This run uses the ASAP7 PDK with modified .lib files. The gates' delay, capacitance and power values were changed, so the results differ from those of the original ASAP7. The other PDK files (.lef, .gds, wire RC) are unchanged.

$ cat src/rtl/boot_loader_if.sv
`default_nettype none
// +-----------------------------------------------------------------------------+
// | boot_loader_if : byte stream in, instruction-memory write port out          |
// | Rev 1.0                                                                     |
// +-----------------------------------------------------------------------------+
interface boot_loader_if #(
    parameter int ADDR_W = 10
);
    logic [7:0]        in_data;
    logic              in_valid;
    logic              in_ready;
    logic              imem_we;
    logic [ADDR_W-1:0] imem_addr;
    logic [31:0]       imem_wdata;

    // master: stream source and instruction memory; slave: the loader
    modport master (
        output in_data, in_valid,
        input  in_ready, imem_we, imem_addr, imem_wdata
    );
    modport slave (
        input  in_data, in_valid,
        output in_ready, imem_we, imem_addr, imem_wdata
    );
endinterface
`default_nettype wire

$ cat src/rtl/boot_loader.sv
`default_nettype none
// +-----------------------------------------------------------------------------+
// | boot_loader : framed byte-stream image loader that holds the core in reset  |
// | Rev 1.0                                                                     |
// +-----------------------------------------------------------------------------+
module boot_loader #(
    parameter int IMEM_DEPTH = 1024,
    parameter int ADDR_W     = 10
) (
    input  wire logic          clk,
    input  wire logic          rst,
    boot_loader_if.slave       bus,
    input  wire logic          reload,
    output logic               core_rst,
    output logic               load_done,
    output logic               load_err,
    output logic [ADDR_W:0]    words_loaded
);

    typedef enum logic [2:0] {
        S_HDR  = 3'd0,
        S_LOAD = 3'd1,
        S_CSUM = 3'd2,
        S_RUN  = 3'd3,
        S_ERR  = 3'd4
    } state_t;

    state_t            state_q,        state_d;
    logic [1:0]        byte_cnt_q,     byte_cnt_d;
    logic [31:0]       word_q,         word_d;
    logic [ADDR_W:0]   n_q,            n_d;
    logic [ADDR_W-1:0] addr_q,         addr_d;
    logic [31:0]       sum_q,          sum_d;
    logic [ADDR_W:0]   wl_q,           wl_d;
    logic              imem_we_q,      imem_we_d;
    logic [ADDR_W-1:0] imem_addr_q,    imem_addr_d;
    logic [31:0]       imem_wdata_q,   imem_wdata_d;
    logic              core_rst_q,     core_rst_d;
    logic              load_done_q,    load_done_d;
    logic              load_err_q,     load_err_d;

    logic              w_in_ready;
    logic              w_accept;
    logic              w_last_byte;
    logic [31:0]       w_word;
    logic [ADDR_W:0]   w_wl_inc;

    assign w_in_ready  = (state_q == S_HDR) || (state_q == S_LOAD) || (state_q == S_CSUM);
    assign w_accept    = bus.in_valid && w_in_ready;
    assign w_last_byte = (byte_cnt_q == 2'd3);
    assign w_wl_inc    = wl_q + (ADDR_W+1)'(1);

    always_comb begin
        w_word                          = word_q;
        w_word[{byte_cnt_q, 3'b000} +: 8] = bus.in_data;

        state_d      = state_q;
        byte_cnt_d   = byte_cnt_q;
        word_d       = word_q;
        n_d          = n_q;
        addr_d       = addr_q;
        sum_d        = sum_q;
        wl_d         = wl_q;
        imem_we_d    = 1'b0;
        imem_addr_d  = imem_addr_q;
        imem_wdata_d = imem_wdata_q;
        core_rst_d   = core_rst_q;
        load_done_d  = load_done_q;
        load_err_d   = load_err_q;

        case (state_q)
            S_HDR, S_LOAD, S_CSUM: begin
                if (w_accept) begin
                    byte_cnt_d = byte_cnt_q + 2'd1;
                    word_d     = w_last_byte ? 32'd0 : w_word;
                    if (w_last_byte) begin
                        case (state_q)
                            S_HDR: begin
                                if (w_word > 32'(IMEM_DEPTH)) begin
                                    state_d    = S_ERR;
                                    load_err_d = 1'b1;
                                end else if (w_word == 32'd0) begin
                                    state_d = S_CSUM;
                                end else begin
                                    state_d = S_LOAD;
                                    n_d     = w_word[ADDR_W:0];
                                    addr_d  = '0;
                                    sum_d   = '0;
                                end
                            end
                            S_LOAD: begin
                                imem_we_d    = 1'b1;
                                imem_addr_d  = addr_q;
                                imem_wdata_d = w_word;
                                sum_d        = sum_q + w_word;
                                addr_d       = addr_q + ADDR_W'(1);
                                wl_d         = w_wl_inc;
                                if (w_wl_inc == n_q) begin
                                    state_d = S_CSUM;
                                end
                            end
                            default: begin
                                if (w_word == sum_q) begin
                                    state_d     = S_RUN;
                                    load_done_d = 1'b1;
                                    core_rst_d  = 1'b0;
                                end else begin
                                    state_d    = S_ERR;
                                    load_err_d = 1'b1;
                                end
                            end
                        endcase
                    end
                end
            end
            default: begin
                if (reload) begin
                    state_d     = S_HDR;
                    byte_cnt_d  = '0;
                    word_d      = '0;
                    n_d         = '0;
                    addr_d      = '0;
                    sum_d       = '0;
                    wl_d        = '0;
                    core_rst_d  = 1'b1;
                    load_done_d = 1'b0;
                    load_err_d  = 1'b0;
                end
            end
        endcase
    end

    always_ff @(posedge clk) begin
        if (!rst) begin
            state_q      <= S_HDR;
            byte_cnt_q   <= '0;
            word_q       <= '0;
            n_q          <= '0;
            addr_q       <= '0;
            sum_q        <= '0;
            wl_q         <= '0;
            imem_we_q    <= 1'b0;
            imem_addr_q  <= '0;
            imem_wdata_q <= '0;
            core_rst_q   <= 1'b1;
            load_done_q  <= 1'b0;
            load_err_q   <= 1'b0;
        end else begin
            state_q      <= state_d;
            byte_cnt_q   <= byte_cnt_d;
            word_q       <= word_d;
            n_q          <= n_d;
            addr_q       <= addr_d;
            sum_q        <= sum_d;
            wl_q         <= wl_d;
            imem_we_q    <= imem_we_d;
            imem_addr_q  <= imem_addr_d;
            imem_wdata_q <= imem_wdata_d;
            core_rst_q   <= core_rst_d;
            load_done_q  <= load_done_d;
            load_err_q   <= load_err_d;
        end
    end

    assign bus.in_ready   = w_in_ready;
    assign bus.imem_we    = imem_we_q;
    assign bus.imem_addr  = imem_addr_q;
    assign bus.imem_wdata = imem_wdata_q;
    assign core_rst       = core_rst_q;
    assign load_done      = load_done_q;
    assign load_err       = load_err_q;
    assign words_loaded   = wl_q;

endmodule
`default_nettype wire

$ cat src/flat_wrapper.sv
// flat-port wrapper written by rule: the top's interface ports become plain ports
module boot_loader_flat 
#(
    parameter int IMEM_DEPTH = 1024,
    parameter int ADDR_W     = 10
)
  (clk, rst, reload, core_rst, load_done, load_err, words_loaded, bus_in_data, bus_in_valid, bus_in_ready, bus_imem_we, bus_imem_addr, bus_imem_wdata);
  boot_loader_if #(.ADDR_W(ADDR_W)) bus_i ();
  input  wire logic clk;
  input  wire logic rst;
  input  wire logic reload;
  output logic core_rst;
  output logic load_done;
  output logic load_err;
  output logic [ADDR_W:0] words_loaded;
  input wire logic [$bits(bus_i.in_data)-1:0] bus_in_data;
  input wire logic [$bits(bus_i.in_valid)-1:0] bus_in_valid;
  output wire logic [$bits(bus_i.in_ready)-1:0] bus_in_ready;
  output wire logic [$bits(bus_i.imem_we)-1:0] bus_imem_we;
  output wire logic [$bits(bus_i.imem_addr)-1:0] bus_imem_addr;
  output wire logic [$bits(bus_i.imem_wdata)-1:0] bus_imem_wdata;
  assign bus_i.in_data = bus_in_data;
  assign bus_i.in_valid = bus_in_valid;
  assign bus_in_ready = bus_i.in_ready;
  assign bus_imem_we = bus_i.imem_we;
  assign bus_imem_addr = bus_i.imem_addr;
  assign bus_imem_wdata = bus_i.imem_wdata;
  boot_loader #(.IMEM_DEPTH(IMEM_DEPTH), .ADDR_W(ADDR_W)) u_core (.clk(clk), .rst(rst), .bus(bus_i), .reload(reload), .core_rst(core_rst), .load_done(load_done), .load_err(load_err), .words_loaded(words_loaded));
endmodule
$ cat config.mk
export PLATFORM = asap7
export DESIGN_NAME = boot_loader_flat
export DESIGN_NICKNAME = d
export VERILOG_FILES = /design/src/rtl/boot_loader_if.sv /design/src/rtl/boot_loader.sv /design/src/flat_wrapper.sv
export SDC_FILE = /design/constraint.sdc
export NUM_CORES = 1
export LEC_CHECK = 0
export BUFFER_PORTS_ARGS = -buffer_cell BUFx4_ASAP7_75t_R
export CAP_MARGIN = 20
export CORE_ASPECT_RATIO = 0.9
export CORE_MARGIN = 1.2
export CORE_UTILIZATION = 45
export CORNER = TC
export CTS_CLUSTER_DIAMETER = 25
export CTS_CLUSTER_SIZE = 20
export DETAILED_ROUTE_END_ITERATION = 10
export PLACE_DENSITY_LB_ADDON = 0.15
export SLEW_MARGIN = 0
export SYNTH_ARGS = -nofsm -noshare
export SYNTH_HDL_FRONTEND = slang
export SYNTH_SLANG_ARGS = --single-unit
export TC_NLDM_LIB_FILES = /design/modified/asap7sc7p5t_AO_RVT_TT_nldm_211120.lib /design/modified/asap7sc7p5t_INVBUF_RVT_TT_nldm_220122.lib /design/modified/asap7sc7p5t_OA_RVT_TT_nldm_211120.lib /design/modified/asap7sc7p5t_SIMPLE_RVT_TT_nldm_211120.lib /design/modified/asap7sc7p5t_SEQ_RVT_TT_nldm_220123.lib
$ cat constraint.sdc
# times in ps, capacitances in fF
create_clock -name clk -period 1221 [get_ports clk]
set_input_delay 244.2 -clock clk [delete_from_list [all_inputs] [get_ports clk]]
set_output_delay 244.2 -clock clk [all_outputs]
set_load 2 [all_outputs]
$ cat asap7_excerpts/config.mk
# Some lines of asap7/config.mk
# A value set with ?= is a default, which the design's own settings replace.
export DONT_USE_CELLS          = *x1p*_ASAP7* *xp*_ASAP7*
export DONT_USE_CELLS          += SDF* ICG*
export IO_PLACER_H             ?= M4
export IO_PLACER_V             ?= M5
export MIN_ROUTING_LAYER       ?= M2
export MIN_CLK_ROUTING_LAYER   ?= M4
export MAX_ROUTING_LAYER       ?= M7
$ cat asap7_excerpts/tech.lef
# Some lines of asap7/lef/asap7_tech_1x_201209.lef
LAYER M1
  TYPE ROUTING ;
  DIRECTION VERTICAL ;
  PITCH 0.036 ;
  WIDTH 0.018 ;
END M1
LAYER M2
  TYPE ROUTING ;
  DIRECTION HORIZONTAL ;
  WIDTH 0.018 ;
  PITCH 0.045 0.036 ;
END M2
LAYER M3
  TYPE ROUTING ;
  DIRECTION VERTICAL ;
  PITCH 0.036 ;
  WIDTH 0.018 ;
END M3
LAYER M4
  TYPE ROUTING ;
  DIRECTION HORIZONTAL ;
  PITCH 0.048 ;
  WIDTH 0.024 ;
END M4
LAYER M5
  TYPE ROUTING ;
  DIRECTION VERTICAL ;
  PITCH 0.048 ;
  WIDTH 0.024 ;
END M5
LAYER M6
  TYPE ROUTING ;
  DIRECTION HORIZONTAL ;
  PITCH 0.064 ;
  WIDTH 0.032 ;
END M6
LAYER M7
  TYPE ROUTING ;
  DIRECTION VERTICAL ;
  PITCH 0.064 ;
  WIDTH 0.032 ;
  TYPE ROUTING ;
  DIRECTION VERTICAL ;
END M7
# Some lines of asap7/lef/asap7sc7p5t_28_R_1x_220121a.lef
SITE asap7sc7p5t
  CLASS CORE ;
  SIZE 0.054 BY 0.270 ;
END asap7sc7p5t
$ cat asap7_excerpts/setRC.tcl
# Some lines of asap7/setRC.tcl
# kohm/um and fF/um, for estimates until the routed wires are extracted.
set_layer_rc -layer M2 -resistance 4.62311E-02 -capacitance 1.84542E-01
set_layer_rc -layer M3 -resistance 3.63251E-02 -capacitance 1.53955E-01
set_layer_rc -layer M4 -resistance 2.03083E-02 -capacitance 1.89434E-01
set_layer_rc -layer M5 -resistance 1.93005E-02 -capacitance 1.71593E-01
set_layer_rc -layer M6 -resistance 1.18619E-02 -capacitance 1.76146E-01
set_layer_rc -layer M7 -resistance 1.25311E-02 -capacitance 1.47030E-01
set_wire_rc -signal -resistance 3.23151E-02 -capacitance 1.73323E-01
set_wire_rc -clock -resistance 5.13971E-02 -capacitance 1.44549E-01
$ cat asap7_excerpts/modified/cells.lib
/* Modified .lib (not the original ASAP7 values) */
/* An excerpt, not the whole library; the values are the modified ones that the flow read. It holds,
   for a selection of cell families, the type with the most total area after synthesis of run 1.
   Some cells of the worst setup path after synthesis of run 1 are included. Some of that path's
   arcs have their delay table, with only the index points near the path's slews and loads. Of an
   arc's conditions, only those that set its delay on the path are kept. Further tables are
   examples, with their first few index points only. Units and nominal conditions, the same in each
   file, are given once. Other cells, attributes and tables are omitted. */
/* /design/modified/asap7sc7p5t_AO_RVT_TT_nldm_211120.lib (modified) */
library (asap7sc7p5t_AO_RVT_TT_nldm_211120) {
  delay_model : table_lookup;
  capacitive_load_unit (1,ff);
  leakage_power_unit : "1pW";
  time_unit : "1ps";
  voltage_unit : "1V";
  nom_voltage : 0.7;
  lu_table_template (delay_template_7x7_x1) {
    variable_1 : input_net_transition;
    variable_2 : total_output_net_capacitance;
  }
  cell (AO21x1_ASAP7_75t_R) {
    area : 0.08748;
    leakage_power () {
      value : 308.186;
    }
    pin (Y) {
      direction : output;
      function : "(A1 * A2) + (B)";
    }
    pin (A1) {
      direction : input;
      capacitance : 0.483742;
      rise_capacitance : 0.483742;
      fall_capacitance : 0.476307;
    }
    pin (A2) {
      direction : input;
      capacitance : 0.495917;
      rise_capacitance : 0.495917;
      fall_capacitance : 0.495561;
    }
    pin (B) {
      direction : input;
      capacitance : 0.496541;
      rise_capacitance : 0.491124;
      fall_capacitance : 0.496541;
    }
  }
  cell (AO221x1_ASAP7_75t_R) {
    area : 0.1458;
    pin (Y) {
      direction : output;
      function : "(A1 * A2) + (B1 * B2) + (C)";
      timing () {
        related_pin : "A1";
        timing_sense : positive_unate;
        timing_type : combinational;
        when : "(A2 * B1 * !B2 * !C)";
        cell_fall (delay_template_7x7_x1) {
          index_1 ("5, 10");
          index_2 ("0.72, 1.44");
          values ( \
            "26.5011, 29.7813", \
            "27.6069, 30.892" \
          );
        }
      }
    }
    pin (A1) {
      direction : input;
      capacitance : 0.410562;
      rise_capacitance : 0.404481;
      fall_capacitance : 0.410562;
    }
    pin (A2) {
      direction : input;
      capacitance : 0.380717;
      rise_capacitance : 0.378791;
      fall_capacitance : 0.380717;
    }
    pin (B1) {
      direction : input;
      capacitance : 0.450517;
      rise_capacitance : 0.450351;
      fall_capacitance : 0.450517;
    }
    pin (B2) {
      direction : input;
      capacitance : 0.42191;
      rise_capacitance : 0.42191;
      fall_capacitance : 0.417082;
    }
    pin (C) {
      direction : input;
      capacitance : 0.419042;
      rise_capacitance : 0.413469;
      fall_capacitance : 0.419042;
    }
  }
}
/* /design/modified/asap7sc7p5t_INVBUF_RVT_TT_nldm_220122.lib (modified) */
library (asap7sc7p5t_INVBUF_RVT_TT_nldm_211120) {
  lu_table_template (delay_template_7x7_x1) {
    variable_1 : input_net_transition;
    variable_2 : total_output_net_capacitance;
  }
  power_lut_template (power_template_7x7_x1) {
    variable_1 : input_transition_time;
    variable_2 : total_output_net_capacitance;
  }
  cell (BUFx2_ASAP7_75t_R) {
    area : 0.0729;
    leakage_power () {
      value : 201.91;
    }
    pin (Y) {
      direction : output;
      function : "A";
      timing () {
        related_pin : "A";
        timing_sense : positive_unate;
        timing_type : combinational;
        cell_fall (delay_template_7x7_x1) {
          index_1 ("5, 10, 20");
          index_2 ("1.44, 2.88, 5.76, 11.52");
          values ( \
            "18.2843, 21.3025, 26.5127, 36.0941", \
            "19.9528, 22.9925, 28.2032, 37.7851", \
            "23.596, 26.5509, 31.6953, 41.3782" \
          );
        }
      }
      internal_power () {
        related_pin : "A";
        rise_power (power_template_7x7_x1) {
          index_1 ("5, 10, 20");
          index_2 ("1.44, 2.88, 5.76");
          values ( \
            "0.10949, 0.114726, 0.119454", \
            "0.107193, 0.111994, 0.117349", \
            "0.102413, 0.105478, 0.108916" \
          );
        }
      }
    }
    pin (A) {
      direction : input;
      capacitance : 0.614421;
      rise_capacitance : 0.614421;
      fall_capacitance : 0.614364;
    }
  }
  cell (INVx1_ASAP7_75t_R) {
    area : 0.04374;
    leakage_power () {
      value : 112.038;
    }
    pin (Y) {
      direction : output;
      function : "!A";
      timing () {
        related_pin : "A";
        timing_sense : negative_unate;
        timing_type : combinational;
        cell_rise (delay_template_7x7_x1) {
          index_1 ("5, 10");
          index_2 ("0.72, 1.44, 2.88");
          values ( \
            "7.04529, 10.0381, 15.887", \
            "8.87335, 11.8482, 17.6592" \
          );
        }
      }
    }
    pin (A) {
      direction : input;
      capacitance : 0.619928;
      rise_capacitance : 0.619928;
      fall_capacitance : 0.619647;
    }
  }
}
/* /design/modified/asap7sc7p5t_OA_RVT_TT_nldm_211120.lib (modified) */
library (asap7sc7p5t_OA_RVT_TT_nldm_211120) {
  lu_table_template (delay_template_7x7_x1) {
    variable_1 : input_net_transition;
    variable_2 : total_output_net_capacitance;
  }
  power_lut_template (power_template_7x7_x1) {
    variable_1 : input_transition_time;
    variable_2 : total_output_net_capacitance;
  }
  cell (OA211x2_ASAP7_75t_R) {
    area : 0.11664;
    leakage_power () {
      value : 288.372;
    }
    pin (Y) {
      direction : output;
      function : "(A1 * B * C) + (A2 * B * C)";
      internal_power () {
        related_pin : "C";
        when : "(!A1 * A2 * B)";
        rise_power (power_template_7x7_x1) {
          index_1 ("5, 10");
          index_2 ("1.44, 2.88");
          values ( \
            "0.125891, 0.130026", \
            "0.124573, 0.128801" \
          );
        }
      }
    }
    pin (A1) {
      direction : input;
      capacitance : 0.463687;
      rise_capacitance : 0.458967;
      fall_capacitance : 0.463687;
    }
    pin (A2) {
      direction : input;
      capacitance : 0.491063;
      rise_capacitance : 0.490818;
      fall_capacitance : 0.491063;
    }
    pin (B) {
      direction : input;
      capacitance : 0.374121;
      rise_capacitance : 0.374121;
      fall_capacitance : 0.368172;
    }
    pin (C) {
      direction : input;
      capacitance : 0.384231;
      rise_capacitance : 0.384231;
      fall_capacitance : 0.376063;
    }
  }
  cell (OA21x2_ASAP7_75t_R) {
    area : 0.10206;
    pin (Y) {
      direction : output;
      function : "(A1 * B) + (A2 * B)";
      timing () {
        related_pin : "A2";
        timing_sense : positive_unate;
        timing_type : combinational;
        cell_rise (delay_template_7x7_x1) {
          index_1 ("10, 20, 40");
          index_2 ("1.44, 2.88, 5.76");
          values ( \
            "23.7156, 27.6833, 34.5521", \
            "27.088, 31.092, 37.9541", \
            "32.8945, 36.9534, 43.8665" \
          );
        }
      }
    }
    pin (A1) {
      direction : input;
      capacitance : 0.52695;
      rise_capacitance : 0.519788;
      fall_capacitance : 0.52695;
    }
    pin (A2) {
      direction : input;
      capacitance : 0.555646;
      rise_capacitance : 0.554728;
      fall_capacitance : 0.555646;
    }
    pin (B) {
      direction : input;
      capacitance : 0.544021;
      rise_capacitance : 0.544021;
      fall_capacitance : 0.536855;
    }
  }
}
/* /design/modified/asap7sc7p5t_SIMPLE_RVT_TT_nldm_211120.lib (modified) */
library (asap7sc7p5t_SIMPLE_RVT_TT_nldm_211120) {
  lu_table_template (delay_template_7x7_x1) {
    variable_1 : input_net_transition;
    variable_2 : total_output_net_capacitance;
  }
  cell (AND3x1_ASAP7_75t_R) {
    area : 0.08748;
    leakage_power () {
      value : 176.33;
    }
    pin (Y) {
      direction : output;
      function : "(A * B * C)";
    }
    pin (A) {
      direction : input;
      capacitance : 0.548472;
      rise_capacitance : 0.547865;
      fall_capacitance : 0.548472;
    }
    pin (B) {
      direction : input;
      capacitance : 0.514304;
      rise_capacitance : 0.514304;
      fall_capacitance : 0.503224;
    }
    pin (C) {
      direction : input;
      capacitance : 0.51363;
      rise_capacitance : 0.51363;
      fall_capacitance : 0.501528;
    }
  }
  cell (AND5x2_ASAP7_75t_R) {
    area : 0.2916;
    pin (Y) {
      direction : output;
      function : "(A * B * C * D * E)";
      timing () {
        related_pin : "E";
        timing_sense : positive_unate;
        timing_type : combinational;
        cell_rise (delay_template_7x7_x1) {
          index_1 ("10, 20");
          index_2 ("5.76, 11.52");
          values ( \
            "42.1782, 53.0717", \
            "43.7483, 54.6426" \
          );
        }
      }
    }
    pin (A) {
      direction : input;
      capacitance : 0.927596;
      rise_capacitance : 0.922151;
      fall_capacitance : 0.927596;
    }
    pin (B) {
      direction : input;
      capacitance : 0.882543;
      rise_capacitance : 0.882543;
      fall_capacitance : 0.850793;
    }
    pin (C) {
      direction : input;
      capacitance : 0.909371;
      rise_capacitance : 0.909371;
      fall_capacitance : 0.877009;
    }
    pin (D) {
      direction : input;
      capacitance : 0.881285;
      rise_capacitance : 0.881285;
      fall_capacitance : 0.843212;
    }
    pin (E) {
      direction : input;
      capacitance : 0.869489;
      rise_capacitance : 0.869489;
      fall_capacitance : 0.832906;
    }
  }
  cell (MAJx2_ASAP7_75t_R) {
    area : 0.13122;
    leakage_power () {
      value : 357.887;
    }
    pin (Y) {
      direction : output;
      function : "(A * B) + (A * C) + (B * C)";
      timing () {
        related_pin : "A";
        timing_sense : positive_unate;
        timing_type : combinational;
        cell_rise (delay_template_7x7_x1) {
          index_1 ("5, 10, 20");
          index_2 ("1.44, 2.88");
          values ( \
            "12.6478, 14.8921", \
            "13.5087, 15.7486", \
            "15.3966, 17.6277" \
          );
        }
      }
    }
    pin (A) {
      direction : input;
      capacitance : 0.573713;
      rise_capacitance : 0.573364;
      fall_capacitance : 0.573713;
    }
    pin (B) {
      direction : input;
      capacitance : 1.0826;
      rise_capacitance : 1.07402;
      fall_capacitance : 1.0826;
    }
    pin (C) {
      direction : input;
      capacitance : 0.92065;
      rise_capacitance : 0.92065;
      fall_capacitance : 0.919851;
    }
  }
  cell (NAND2x1_ASAP7_75t_R) {
    area : 0.08748;
    leakage_power () {
      value : 238.125;
    }
    pin (Y) {
      direction : output;
      function : "(!A) + (!B)";
      timing () {
        related_pin : "B";
        timing_sense : negative_unate;
        timing_type : combinational;
        cell_fall (delay_template_7x7_x1) {
          index_1 ("5, 10, 20");
          index_2 ("0.72, 1.44");
          values ( \
            "4.04383, 5.36906", \
            "5.04911, 6.37019", \
            "6.3338, 8.12746" \
          );
        }
      }
    }
    pin (A) {
      direction : input;
      capacitance : 1.00008;
      rise_capacitance : 1.00008;
      fall_capacitance : 0.963511;
    }
    pin (B) {
      direction : input;
      capacitance : 1.00023;
      rise_capacitance : 0.998731;
      fall_capacitance : 1.00023;
    }
  }
  cell (NOR2x1_ASAP7_75t_R) {
    area : 0.08748;
    leakage_power () {
      value : 213.363;
    }
    pin (Y) {
      direction : output;
      function : "(!A * !B)";
      timing () {
        related_pin : "A";
        timing_sense : negative_unate;
        timing_type : combinational;
        cell_rise (delay_template_7x7_x1) {
          index_1 ("5, 10");
          index_2 ("0.72, 1.44, 2.88");
          values ( \
            "8.54645, 11.13, 16.2197", \
            "9.93105, 12.535, 17.6512" \
          );
        }
      }
    }
    pin (A) {
      direction : input;
      capacitance : 0.871183;
      rise_capacitance : 0.838456;
      fall_capacitance : 0.871183;
    }
    pin (B) {
      direction : input;
      capacitance : 0.884947;
      rise_capacitance : 0.884947;
      fall_capacitance : 0.882798;
    }
  }
  cell (OR4x1_ASAP7_75t_R) {
    area : 0.10206;
    leakage_power () {
      value : 128.799;
    }
    pin (Y) {
      direction : output;
      function : "(A) + (B) + (C) + (D)";
      timing () {
        related_pin : "A";
        timing_sense : positive_unate;
        timing_type : combinational;
        cell_rise (delay_template_7x7_x1) {
          index_1 ("5, 10, 20");
          index_2 ("0.72, 1.44, 2.88");
          values ( \
            "9.58251, 11.7592, 15.8935", \
            "10.7859, 12.9522, 17.0904", \
            "12.8555, 15.0231, 19.1667" \
          );
        }
      }
    }
    pin (A) {
      direction : input;
      capacitance : 0.631946;
      rise_capacitance : 0.631946;
      fall_capacitance : 0.628048;
    }
    pin (B) {
      direction : input;
      capacitance : 0.584966;
      rise_capacitance : 0.573538;
      fall_capacitance : 0.584966;
    }
    pin (C) {
      direction : input;
      capacitance : 0.580644;
      rise_capacitance : 0.569251;
      fall_capacitance : 0.580644;
    }
    pin (D) {
      direction : input;
      capacitance : 0.601266;
      rise_capacitance : 0.58808;
      fall_capacitance : 0.601266;
    }
  }
  cell (XNOR2x2_ASAP7_75t_R) {
    area : 0.16038;
    leakage_power () {
      value : 314.594;
    }
    pin (Y) {
      direction : output;
      function : "(A * B) + (!A * !B)";
      timing () {
        related_pin : "A";
        timing_sense : positive_unate;
        timing_type : combinational;
        when : "B";
        cell_rise (delay_template_7x7_x1) {
          index_1 ("5, 10");
          index_2 ("1.44, 2.88, 5.76");
          values ( \
            "20.3331, 23.7646, 29.6576", \
            "21.4052, 24.8363, 30.7304" \
          );
        }
      }
    }
    pin (A) {
      direction : input;
      capacitance : 0.992108;
      rise_capacitance : 0.987761;
      fall_capacitance : 0.992108;
    }
    pin (B) {
      direction : input;
      capacitance : 0.959155;
      rise_capacitance : 0.959155;
      fall_capacitance : 0.852485;
    }
  }
}
/* /design/modified/asap7sc7p5t_SEQ_RVT_TT_nldm_220123.lib (modified) */
library (asap7sc7p5t_SEQ_RVT_TT_nldm_220123) {
  lu_table_template (delay_template_7x7) {
    variable_1 : input_net_transition;
    variable_2 : total_output_net_capacitance;
  }
  power_lut_template (passive_power_template_7x1) {
    variable_1 : input_transition_time;
  }
  cell (DFFHQNx1_ASAP7_75t_R) {
    area : 0.2916;
    leakage_power () {
      value : 459.474;
    }
    pin (QN) {
      direction : output;
      function : "IQN";
      timing () {
        related_pin : "CLK";
        timing_sense : non_unate;
        timing_type : rising_edge;
        cell_rise (delay_template_7x7) {
          index_1 ("5, 10, 20");
          index_2 ("0.72, 1.44");
          values ( \
            "40.3216, 44.5123", \
            "41.8057, 46.0011", \
            "44.6079, 48.8045" \
          );
        }
      }
    }
    pin (CLK) {
      direction : input;
      capacitance : 0.360799;
      rise_capacitance : 0.360595;
      fall_capacitance : 0.360799;
      internal_power () {
        when : "(!D * !QN)";
        fall_power (passive_power_template_7x1) {
          index_1 ("5, 10");
          values ( \
            "0.453331, 0.45062" \
          );
        }
      }
    }
    pin (D) {
      direction : input;
      capacitance : 0.424705;
      rise_capacitance : 0.424705;
      fall_capacitance : 0.422337;
    }
    ff (IQN,IQNN) {
      clocked_on : "CLK";
      next_state : "!D";
    }
  }
}
The following results are with the modified .lib, not the original.
==> The excerpt's cells in the synthesized netlist of run 1 <==
{ "synth_cell_usage": {"columns": ["cell", "count", "area_um2"], "rows": [
  ["DFFHQNx1", 147, 42.865],
  ["OA211x2", 107, 12.480],
  ["BUFx2", 123, 8.967],
  ["AO21x1", 91, 7.961],
  ["OA21x2", 75, 7.654],
  ["AND3x1", 81, 7.086],
  ["XNOR2x2", 43, 6.896],
  ["NAND2x1", 78, 6.823],
  ["INVx1", 139, 6.080],
  ["NOR2x1", 60, 5.249],
  ["OR4x1", 49, 5.001],
  ["MAJx2", 21, 2.756],
  ["AO221x1", 8, 1.166],
  ["AND5x2", 1, 0.292],
  ["other types (35)", 373, 42.369],
  ["total", 1396, 163.646]
]} }

==> Cell delays on the worst setup path before layout of run 1 <==
No wires, ideal clock.
{ "synth_path_start": {"kind": "input to register", "input_arrival_ps": 244.2} }
{ "synth_path_arcs": {"columns": ["cell", "pins", "edge_in_out", "input_slew_ps", "fanout", "load_fF", "cell_delay_ps", "t_out_ps"], "rows": [
  ["BUFx2", "A -> Y", "fall -> fall", 0.0, 9, 5.97, 25.2, 269.4],
  ["NAND3x1", "C -> Y", "fall -> rise", 24.1, 5, 3.70, 20.8, 290.1],
  ["AND2x2", "B -> Y", "rise -> rise", 28.8, 3, 1.47, 21.9, 312.0],
  ["AND4x1", "D -> Y", "rise -> rise", 10.3, 1, 0.87, 26.1, 338.1],
  ["AND5x2", "E -> Y", "rise -> rise", 13.7, 5, 3.52, 38.5, 376.6],
  ["OA211x2", "A2 -> Y", "rise -> rise", 21.4, 2, 1.28, 32.3, 409.0],
  ["AND4x1", "C -> Y", "rise -> rise", 15.0, 3, 2.08, 31.8, 440.8],
  ["OA21x2", "A2 -> Y", "rise -> rise", 22.3, 1, 1.38, 27.6, 468.4],
  ["BUFx6f", "A -> Y", "rise -> rise", 13.4, 10, 7.86, 21.3, 489.7],
  ["OA21x2", "B -> Y", "rise -> rise", 15.7, 1, 1.00, 25.0, 514.6],
  ["NAND2x1", "B -> Y", "rise -> fall", 11.5, 1, 0.41, 4.6, 519.3],
  ["AO221x1", "A1 -> Y", "fall -> fall", 5.1, 1, 0.61, 26.0, 545.3],
  ["BUFx2", "A -> Y", "fall -> fall", 10.6, 1, 0.42, 18.0, 563.3]
]} }
{ "synth_capture": {"arrival_ps": 563.3, "required_time_ps": 1216.6, "setup_slack_ps": 653.3} }

The following results are with the modified .lib, not the original.
==> flow_summary.json, run 1 <==
{
  "start_util_pct": 45.8,
  "cp.arrival_ps": 691,
  "cap_violations": 0,
  "power.share.sequential_pct": 40.7,
  "grt_overflow": 0,
  "die-area_um2": 461,
  "cp_slowest_stage_delay_ps": 88,
  "leakage_uw": 0.332,
  "syn_area_um2": 164,
  "period_minus_slack_ps": 606,
  "yosys.cell_types.count": 49,
  "first_global_vias": 11000,
  "ys_seq_elements": 147,
  "power_uw": 293,
  "hold_viol": 0,
  "critical_path.slowest_cell": "DFFHQNx2",
  "finClkSkew_ps": 7.36,
  "hold_depth": 1,
  "power_per_cell_area_nw_per_um2": 1720,
  "cts_max_level": 4,
  "worstMarginPinSlew_ps": 308,
  "rows": 66,
  "dp_hpwl_um": 3200,
  "ir_worst_vdd_v": 0.000728,
  "clkPwrFrac_pct": 37.4,
  "viasPerCell": 8.80,
  "clk_latency_ps": 93,
  "path_class": "reg2reg",
  "ff2ff_setup_slack_ps": 615,
  "clock-sinks": 147,
  "p_switching_uw": 105,
  "gp_congestion": 0.608,
  "synth_nets": 1408,
  "rr_endpoint": "u_core.sum_q[29]",
  "setup_viol": 0,
  "diodes": 0,
  "path_max_fanout": 78,
  "r2r-start": "u_core.byte_cnt_q[0]",
  "drive_above_1_share_pct": 37.6,
  "max_freq_mhz": 1650,
  "numCtsBuffers": 17,
  "syn_avg_cell_area_um2": 0.117,
  "combPwrFrac_pct": 22.0,
  "route.detailed.drc": 0,
  "numPortBuffers": 69,
  "ios": 70,
  "cp-startpoint": "u_core.byte_cnt_q[0]",
  "p_int_uw": 187,
  "place_ws_ps": 566,
  "outcome": "completed",
  "clockBufferDepth": 2,
  "cts_tree": "done",
  "grtUsageTotal_pct": 11.2,
  "die-width_um": 22.5,
  "required_ps": 1306,
  "synth_cells": 1396,
  "swShare_pct": 35.9,
  "end_kind": "flip-flop",
  "rr_worst_depth": 8,
  "mostFrequentLayoutCell": "DFFHQNx1",
  "layout.cells.most_common_list": "145 x DFFHQNx1, 139 x INVx1, 107 x OA211x2, 91 x AO21x1, 81 x AND3x1",
  "holdWs_ps": 45.3,
  "fin_crit_sh_pct": 49.6,
  "fin_setup_tns_ps": 0,
  "drt_iter0_drc": 332,
  "coreArea_um2": 357,
  "synth-seq-area-share_pct": 26.2,
  "regArea_um2": 42.9,
  "drt_pass1_iterations": 4,
  "endpoint": "u_core.sum_q[29]",
  "hp-start": "u_core.word_q[30]",
  "drtAntennaViolNets": 0,
  "root_buffer": "BUFx4",
  "worst_slack_ps": 615,
  "synth_warnings": 1,
  "slew_headroom_pct": 3.77,
  "clk_pin_slew_ps": 17,
  "wire_per_inst_um": 2.92,
  "hold_path.class": "reg2reg",
  "fin_nets": 1365,
  "placed_cells": 1466,
  "multi_input_comb_area_um2": 104,
  "finalMaxSlewViolations": 0,
  "startpoint_type": "flip-flop",
  "postCtsSetupRepairBufs": 0,
  "hold_buffers": 0,
  "vias": 13200,
  "grt_max_degree": 96,
  "grt_pass1_wl_um": 6420,
  "wl_um": 4380,
  "die_h_um": 20.5,
  "fillers": 1927,
  "path_cells": "BUFx3 -> NOR2x2 -> AND3x1 -> BUFx6f -> NAND2x1 -> INVx1 -> AO32x1 -> AO22x2",
  "rsz0062_at_grt": "no",
  "instances_no_fill": 1498,
  "area_growth_pct": 3.91,
  "cts-resized-gates": 0
}
per-stage QoR:
stage          util (%)  instance area, um2
3_3_place_gp       46.1                 164
3_5_place_dp       46.1                 164
2_1_floorplan         -                 164
6_report           47.6                 170
4_1_cts            47.6                 170
5_1_grt            47.6                 170
kinds of logic (layout without fill, tap and decap cells):
logic type	count (synthesis)	in the layout	synth area share [%]
buffers and inverters	279	249	10.4
DFF	147	147	26.2
and+or+nand+nor	509	509	29.6
adders and majority gates	21	21	1.68
xor gates and xnor gates	55	55	5.40
AOI/OAI and AO/OA	385	385	26.8
area by class of cell:
type	instances	area share, %
clock buffer	23	2.68
clock inverter	9	0.634
inverter	141	3.64
multi-input combinational	970	61.0
sequential	147	25.2
tap	132	2.26
timing repair buffer	76	4.54
sequential cells by signal, summed over array words and instances, names as in the netlist:
signal and flops:
u_core.addr_q 10, u_core.bus.imem_addr 10, u_core.bus.imem_wdata 32, u_core.bus.imem_we 1, u_core.byte_cnt_q 2, u_core.core_rst 1
u_core.load_done 1, u_core.load_err 1, u_core.n_q 11, u_core.state_q 3, u_core.sum_q 32, u_core.word_q 32
u_core.words_loaded 11
layer usage:
layer / share of wire (%) / up-vias / track usage, % / routed length, um
M7: 0 / - / 0 / 0
M6: 0 / 0 / 0 / 0
M5: 1.5 / 0 / 1.97 / 67
M4: 13 / 81 / 3.76 / 563
M3: 44 / 992 / 20.1 / 1920
M2: 42 / 7280 / 29.1 / 1830
M1: - / 4832 / - / -
synthesized netlist by cell type (all sizes together):
cell | instances | area (um2)
AO31 | 3 | 0.700
OA211 | 107 | 12.5
NOR3 | 5 | 0.933
OR4 | 50 | 5.12
OR5 | 5 | 0.583
XOR2 | 11 | 1.76
NAND3 | 11 | 1.76
INV | 141 | 6.20
BUF | 138 | 10.8
OA21 | 75 | 7.65
DFFHQN | 147 | 42.9
AND3 | 82 | 7.29
AOI221 | 3 | 0.612
AO211 | 2 | 0.467
AO32 | 14 | 1.63
OA221 | 1 | 0.233
AOI21 | 22 | 2.57
AOI211 | 6 | 1.05
XNOR2 | 44 | 7.07
OAI21 | 31 | 3.62
AO221 | 8 | 1.17
AO222 | 1 | 0.175
NAND2 | 78 | 6.82
OR2 | 43 | 3.76
NOR2 | 61 | 5.39
OA22 | 1 | 0.146
AND5 | 14 | 1.81
MAJ | 21 | 2.76
AND2 | 78 | 6.82
OA31 | 6 | 1.31
AND4 | 61 | 6.23
OAI22 | 8 | 1.17
AO22 | 3 | 0.408
OA222 | 2 | 0.350
AO21 | 92 | 8.06
OR3 | 21 | 1.84
worst min-delay path by stage:
stage,endpoint,slack [ps]
6_report,u_core.word_q[30],45
3_5_place_dp,u_core.word_q[30],45
2_1_floorplan,u_core.word_q[30],43
5_1_grt,u_core.word_q[30],45
4_1_cts,u_core.word_q[30],45
3_3_place_gp,u_core.word_q[30],45
power groups by stage:
stage	registers [uW]	clock network [uW]	logic (uW)
after floorplan	122	0	54.5
after global placement	123	0	63.0
after detailed placement	123	0	62.9
after CTS	119	111	63.1
after global routing	119	116	66.4
final	119	109	64.2
critical path, delay by kind of cell (launching register included):
family                 cells  cell delay [ps]
and+or+nand+nor            3              187
AOI/OAI and AO/OA          2               61
buffers and inverters      3              192
DFF                        1               88
No activity file was read; power rests on OpenSTA's default activity.
==> run 2, diff against run 1 <==
--- a/config.mk
+++ b/config.mk
@@ -5,6 +5,7 @@
 export SDC_FILE = /design/constraint.sdc
 export NUM_CORES = 1
 export LEC_CHECK = 0
+export ABC_AREA = 1
 export BUFFER_PORTS_ARGS = -buffer_cell BUFx4_ASAP7_75t_R
 export CAP_MARGIN = 20
 export CORE_ASPECT_RATIO = 0.9
==> constraint.sdc (replaced) <==
# times in ps, capacitances in fF
create_clock -name clk -period 620 [get_ports clk]
set_input_delay 124 -clock clk [delete_from_list [all_inputs] [get_ports clk]]
set_output_delay 124 -clock clk [all_outputs]
set_load 2 [all_outputs]
The following results are with the modified .lib, not the original.
==> run 2 against run 1 <==
Final area rose by 8.4%. Hold slack got worse by 0.56 ps. Wire length is 9.9% lower. Setup slack worse by 470 ps. Register-to-register slack got worse by 470 ps. Sequential power is 94% higher. Clock power is 93% higher. Sequential share of layout area down 2.0 points. Critical path depth rose by 4. Synthesized area up 6.6%. Largest power group unchanged.
==> flow_summary.json, run 2 <==
{
  "synth_nets": 1600,
  "wl_um": 3950,
  "rows": 68,
  "root_buffer": "BUFx4",
  "yosys-top-cells-count": "500 x NAND2x1, 273 x INVx1, 147 x DFFHQNx1",
  "setup_viol": 0,
  "start_util_pct": 45.9,
  "hold_viol": 0,
  "path_depth": 12,
  "finClkSkew_ps": 6.49,
  "clock-sinks": 147,
  "globalRoute.busiestLayer": "M2",
  "fin_setup_tns_ps": 0,
  "worstMarginPinSlew_ps": 215,
  "yosys.area.top_type": "NAND2x1",
  "fin_area_um2": 184,
  "die-area_um2": 488,
  "numCtsBuffers": 17,
  "path_cells": "NOR2x2 -> NAND2x1 -> NAND2x1 -> INVx1 -> NOR3x1 -> NAND3x1 -> NOR2x2 -> NAND3x1 -> NAND2x1 -> NAND2x2 -> OAI21x1 -> NOR2x2",
  "cp.arrival_ps": 554,
  "fin_crit_sh_pct": 76.8,
  "power_uw": 550,
  "dp_hpwl_um": 3000,
  "grtUsageTotal_pct": 9.90,
  "drtAntennaViolNets": 0,
  "async_reset_ff_share_pct": 0,
  "ir_worst_vdd_v": 0.00134,
  "fin_nets": 1616,
  "leakage_uw": 0.364,
  "rr_worst_depth": 12,
  "multi_input_comb_area_um2": 112,
  "gr-usage-m4_pct": 2.52,
  "first_global_vias": 11100,
  "finalMaxSlewViolations": 0,
  "path_class": "reg2reg",
  "period_minus_slack_ps": 476,
  "hold_path.class": "reg2reg",
  "placed_area_um2": 179,
  "rr_endpoint": "u_core.sum_q[2]",
  "fillers": 2139,
  "cts_tree": "done",
  "grt_pass1_wl_um": 6010,
  "area_growth_pct": 5.68,
  "drt_iter0_drc": 144,
  "ios": 70,
  "use_m2_pct": 25.0,
  "cp_slowest_stage_delay_ps": 136,
  "diodes": 0,
  "required_ps": 698,
  "regArea_um2": 42.9,
  "end_kind": "flip-flop",
  "syn_area_um2": 174,
  "r2r-start": "u_core.byte_cnt_q[0]",
  "yosys.cell_types.count": 32,
  "hold_buffers": 0,
  "route.detailed.drc": 0,
  "ys_seq_elements": 147,
  "placed_cells": 1721,
  "wire_per_inst_um": 2.25,
  "place_ws_ps": 149,
  "startpoint_type": "flip-flop",
  "synth_top_area_share_pct": 25.1,
  "viasPerCell": 6.99,
  "ff2ff_setup_slack_ps": 144,
  "die_h_um": 21.1,
  "drt_pass1_iterations": 4,
  "clk_pin_slew_ps": 16,
  "cts-resized-gates": 0,
  "cts_max_level": 4,
  "layout.cells.most_common_list": "500 x NAND2x1, 271 x INVx1, 147 x DFFHQNx1, 117 x AOI21x1, 109 x NAND3x1",
  "critical_path.slowest_cell": "DFFHQNx1",
  "path_max_fanout": 42,
  "die-width_um": 23.2,
  "outcome": "completed",
  "synth_cells": 1588,
  "rsz0062_at_grt": "no",
  "yosys_most_used_dff": "DFFHQNx1",
  "cap_violations": 0,
  "yosysMostFrequentCell": "NAND2x1",
  "grt_max_degree": 76,
  "mostFrequentLayoutCell": "NAND2x1",
  "grt_use_m3_pct": 18.8,
  "numPortBuffers": 69,
  "hold_depth": 1,
  "cpLargestDelayFamily": "simple AND/OR/NAND/NOR gates",
  "drive_above_1_share_pct": 19.1,
  "vias": 12300,
  "synth_warnings": 1,
  "holdPathEnd": "u_core.load_err",
  "postCtsSetupRepairBufs": 0,
  "critPathBufInv": 1,
  "grt_overflow": 0,
  "clockBufferDepth": 2,
  "max_freq_mhz": 2100,
  "worst_slack_ps": 144,
  "clk_latency_ps": 92,
  "synth-seq-area-share_pct": 24.6,
  "syn_avg_cell_area_um2": 0.110,
  "hp-start": "u_core.load_err",
  "synthTopCellsByArea": "NAND2x1 25%, DFFHQNx1 25%, NAND3x1 10%, AOI21x1 7.8%, INVx1 6.8%",
  "power_per_cell_area_nw_per_um2": 2980,
  "coreArea_um2": 380,
  "slew_headroom_pct": 32.9,
  "instances_no_fill": 1753,
  "gp_congestion": 0.595
}
run 2: changes by cell type in the layout (fill, tap and decap cells not counted), sizes merged, moves of 48 or more:
cell	before	now
NAND2	78	507
OR4	50	2
AND3	82	9
AO21	92	23
AND4	61	9
OA211	107	29
NAND3	11	109
AOI21	22	117
INV	149	287
run 2: cells by family (layout without fill, tap and decap cells):
logic type / count (synthesis) / after routing / share of synthesized area [%]
buffers and inverters: 356 / 385 / 11.1
XOR/XNOR: 22 / 22 / 2.02
adder cells (fa/ha/maj): 4 / 4 / 0.301
AO/OA/AOI/OAI: 262 / 262 / 16.5
flip-flops: 147 / 147 / 24.6
AND/OR/NAND/NOR: 797 / 797 / 45.5
run 2: layer usage:
layer,up-vias,part of all wire [%],wire length (um)
M5,0,2.0,80
M3,558,46,1800
M4,83,7.7,304
M7,-,0,0
M2,6696,45,1760
M1,4917,-,-
M6,0,0,0
run 2: worst max-delay path by stage:
stage | startpoint | to | slack, ps
final | u_core.byte_cnt_q[0] | u_core.sum_q[2] | 144
after global placement | u_core.byte_cnt_q[0] | u_core.sum_q[2] | 153
after floorplan | bus_in_data[7] | u_core.sum_q[2] | 282
after CTS | u_core.byte_cnt_q[0] | u_core.sum_q[2] | 151
after detailed placement | u_core.byte_cnt_q[0] | u_core.sum_q[2] | 149
after global routing | u_core.byte_cnt_q[0] | u_core.sum_q[2] | 128
run 2: stage by stage:
| stage | hold WS, ps | utilization, % |
|---|---|---|
| floorplan | 43.0 | - |
| global placement | 44.5 | 47.2 |
| detailed placement | 45.1 | 47.2 |
| CTS | 45.2 | 48.5 |
| global route | 45.7 | 48.5 |
| finish | 44.8 | 48.5 |
run 2: worst register-to-register path, stage by stage (launching register included):
cell      delay (ps)
DFFHQNx1         136
NOR2x2            73
NAND2x1           26
NAND2x1           13
INVx1             17
NOR3x1            18
NAND3x1           15
NOR2x2            16
NAND3x1           14
NAND2x1           14
NAND2x2           70
OAI21x1           41
NOR2x2            12
run 2: area by class of cell:
class                           count  area share [%]
Inverter                          278            6.76
Clock inverter                      9           0.419
Multi-Input combinational cell   1085            60.9
Clock buffer                       23            2.42
Timing Repair Buffer               75            4.14
Sequential cell                   147            23.3
Tap cell                          136            2.15
run 2: where the power goes:
group	leakage [uW]	switching [uW]	internal, uW
clock network	0.0118	113	97.1
registers	0.0646	4.85	226
logic	0.288	80.2	28.2
total	0.364	198	352
==> run 3, diff against run 2 <==
==> constraint.sdc (replaced) <==
# times in ps, capacitances in fF
create_clock -name clk -period 490 [get_ports clk]
set_input_delay 98 -clock clk [delete_from_list [all_inputs] [get_ports clk]]
set_output_delay 98 -clock clk [all_outputs]
set_load 2 [all_outputs]
The following results are with the modified .lib, not the original.
==> run 3 against run 2 <==
Hold slack got worse by 4.0 ps. Utilization increased by 0.19 points. Largest power group unchanged. Combinational power increased by 28%. Maximum frequency increased by 9.5%. Critical endpoint is now u_core.sum_q[11]. Clock skew increased by 0.38 ps.
==> flow_summary.json, run 3 (synthesis gave the netlist of run 2 again) <==
{
  "rr_worst_depth": 14,
  "coreArea_um2": 380,
  "path_cells": "BUFx3 -> NAND2x2 -> NAND2x1 -> NAND2x1 -> AND4x1 -> NAND2x1 -> NOR2x2 -> NAND3x1 -> NAND2x2 -> INVx4 -> NAND2x2 -> BUFx6f -> NAND2x1 -> AOI21x1",
  "cts_tree": "done",
  "holdPathEnd": "u_core.load_err",
  "slew_headroom_pct": 49.5,
  "leakage_uw": 0.366,
  "fin_setup_tns_ps": 0,
  "worst_slack_ps": 55.0,
  "route.detailed.drc": 0,
  "die_h_um": 21.1,
  "gp_congestion": 0.615,
  "hold_buffers": 0,
  "layout.cells.most_common_list": "500 x NAND2x1, 271 x INVx1, 147 x DFFHQNx1, 117 x AOI21x1, 109 x NAND3x1",
  "drt_iter0_drc": 211,
  "vias": 12300,
  "gr-usage-m4_pct": 3.00,
  "m4_length_um": 329,
  "cts_max_level": 4,
  "r2r-start": "u_core.byte_cnt_q[0]",
  "drive_above_1_share_pct": 19.5,
  "globalRoute.busiestLayer": "M2",
  "clk_latency_ps": 91,
  "root_buffer": "BUFx4",
  "hold_depth": 4,
  "cpLargestDelayFamily": "simple AND/OR/NAND/NOR gates",
  "startpoint_type": "flip-flop",
  "dr_wl_m3_um": 1770,
  "setup_viol": 0,
  "rows": 68,
  "wl_um": 3950,
  "first_global_vias": 11200,
  "numPortBuffers": 69,
  "rsz0062_at_grt": "no",
  "m2_length_um": 1760,
  "drtAntennaViolNets": 0,
  "dp_hpwl_um": 3060,
  "ios": 70,
  "ff2ff_setup_slack_ps": 55,
  "grt_pass1_wl_um": 6010,
  "grt_max_degree": 76,
  "period_minus_slack_ps": 435,
  "start_util_pct": 45.9,
  "path_class": "reg2reg",
  "drt_pass1_iterations": 6,
  "fin_area_um2": 185,
  "clockBufferDepth": 2,
  "fin_crit_sh_pct": 88.8,
  "required_ps": 564,
  "clock-sinks": 147,
  "critPathBufInv": 3,
  "worstMarginPinSlew_ps": 162,
  "grt_use_m3_pct": 18.5,
  "cap_violations": 0,
  "place_ws_ps": 61.0,
  "die-width_um": 23.2,
  "critical_path.slowest_cell": "DFFHQNx1",
  "hp-start": "reload",
  "max_freq_mhz": 2300,
  "power_uw": 688,
  "wire_per_inst_um": 2.24,
  "clk_pin_slew_ps": 16,
  "finClkSkew_ps": 6.86,
  "end_kind": "flip-flop",
  "hold_path.class": "in2reg",
  "numCtsBuffers": 17,
  "cpMostUsedCell": "NAND2x1",
  "fin_nets": 1624,
  "use_m2_pct": 24.7,
  "placed_area_um2": 180,
  "cp.arrival_ps": 509,
  "die-area_um2": 488,
  "cts-resized-gates": 0,
  "cp_slowest_stage_delay_ps": 88,
  "ir_worst_vdd_v": 0.00220,
  "grt_overflow": 0,
  "outcome": "completed",
  "viasPerCell": 6.97,
  "power_per_cell_area_nw_per_um2": 3720,
  "hold_viol": 0,
  "diodes": 0,
  "grtUsageTotal_pct": 9.86,
  "area_growth_pct": 6.09,
  "finalMaxSlewViolations": 0,
  "postCtsSetupRepairBufs": 0,
  "mostFrequentLayoutCell": "NAND2x1",
  "path_max_fanout": 29,
  "rr_endpoint": "u_core.sum_q[11]",
  "final_util_pct": 48.7
}
[run 3: how the worst max path moves through the flow]
| stage | start | cells after the start | end | slack [ps] |
|---|---|---|---|---|
| finish | u_core.byte_cnt_q[0] | 14 | u_core.sum_q[11] | 55 |
| global route | u_core.byte_cnt_q[0] | 14 | u_core.sum_q[10] | 42 |
| CTS | u_core.byte_cnt_q[0] | 14 | u_core.sum_q[11] | 59 |
| detailed placement | bus_in_data[7] | 14 | u_core.sum_q[8] | 61 |
| global placement | bus_in_data[4] | 15 | u_core.sum_q[7] | 65 |
| floorplan | bus_in_data[7] | 13 | u_core.sum_q[2] | 178 |
[run 3: area by class of cell]
cell class | instances | area, um2
Multi-Input combinational cell | 1085 | 112
Timing Repair Buffer | 83 | 8.50
Tap cell | 136 | 3.97
Sequential cell | 147 | 42.9
Fill cell | 2159 | 195
Clock inverter | 10 | 0.831
Clock buffer | 22 | 4.26
Inverter | 278 | 12.5
[run 3: metrics by stage]
step	std cells	hold WS [ps]
2_1_floorplan	1588	43.0
3_5_place_dp	1729	44.8
5_1_grt	1761	36.5
6_report	1761	40.7
3_3_place_gp	1729	44.6
4_1_cts	1761	35.5
[run 3: layer usage]
metal / share of wire (%) / vias up
M3: 45 / 570
M7: 0 / -
M1: - / 4933
M2: 45 / 6691
M5: 2.3 / 0
M4: 8.3 / 86
M6: 0 / 0
[run 3: worst register-to-register path: cells and delay by family (launching register included)]
family	cells	stage delay, ps
simple gates	10	205
buf+inv	3	116
flops	1	88
compound gates	1	10
[run 3: power by group]
group | internal, uW | switching, uW
Combinational | 36.5 | 103
Clock | 118 | 139
Sequential | 287 | 4.63
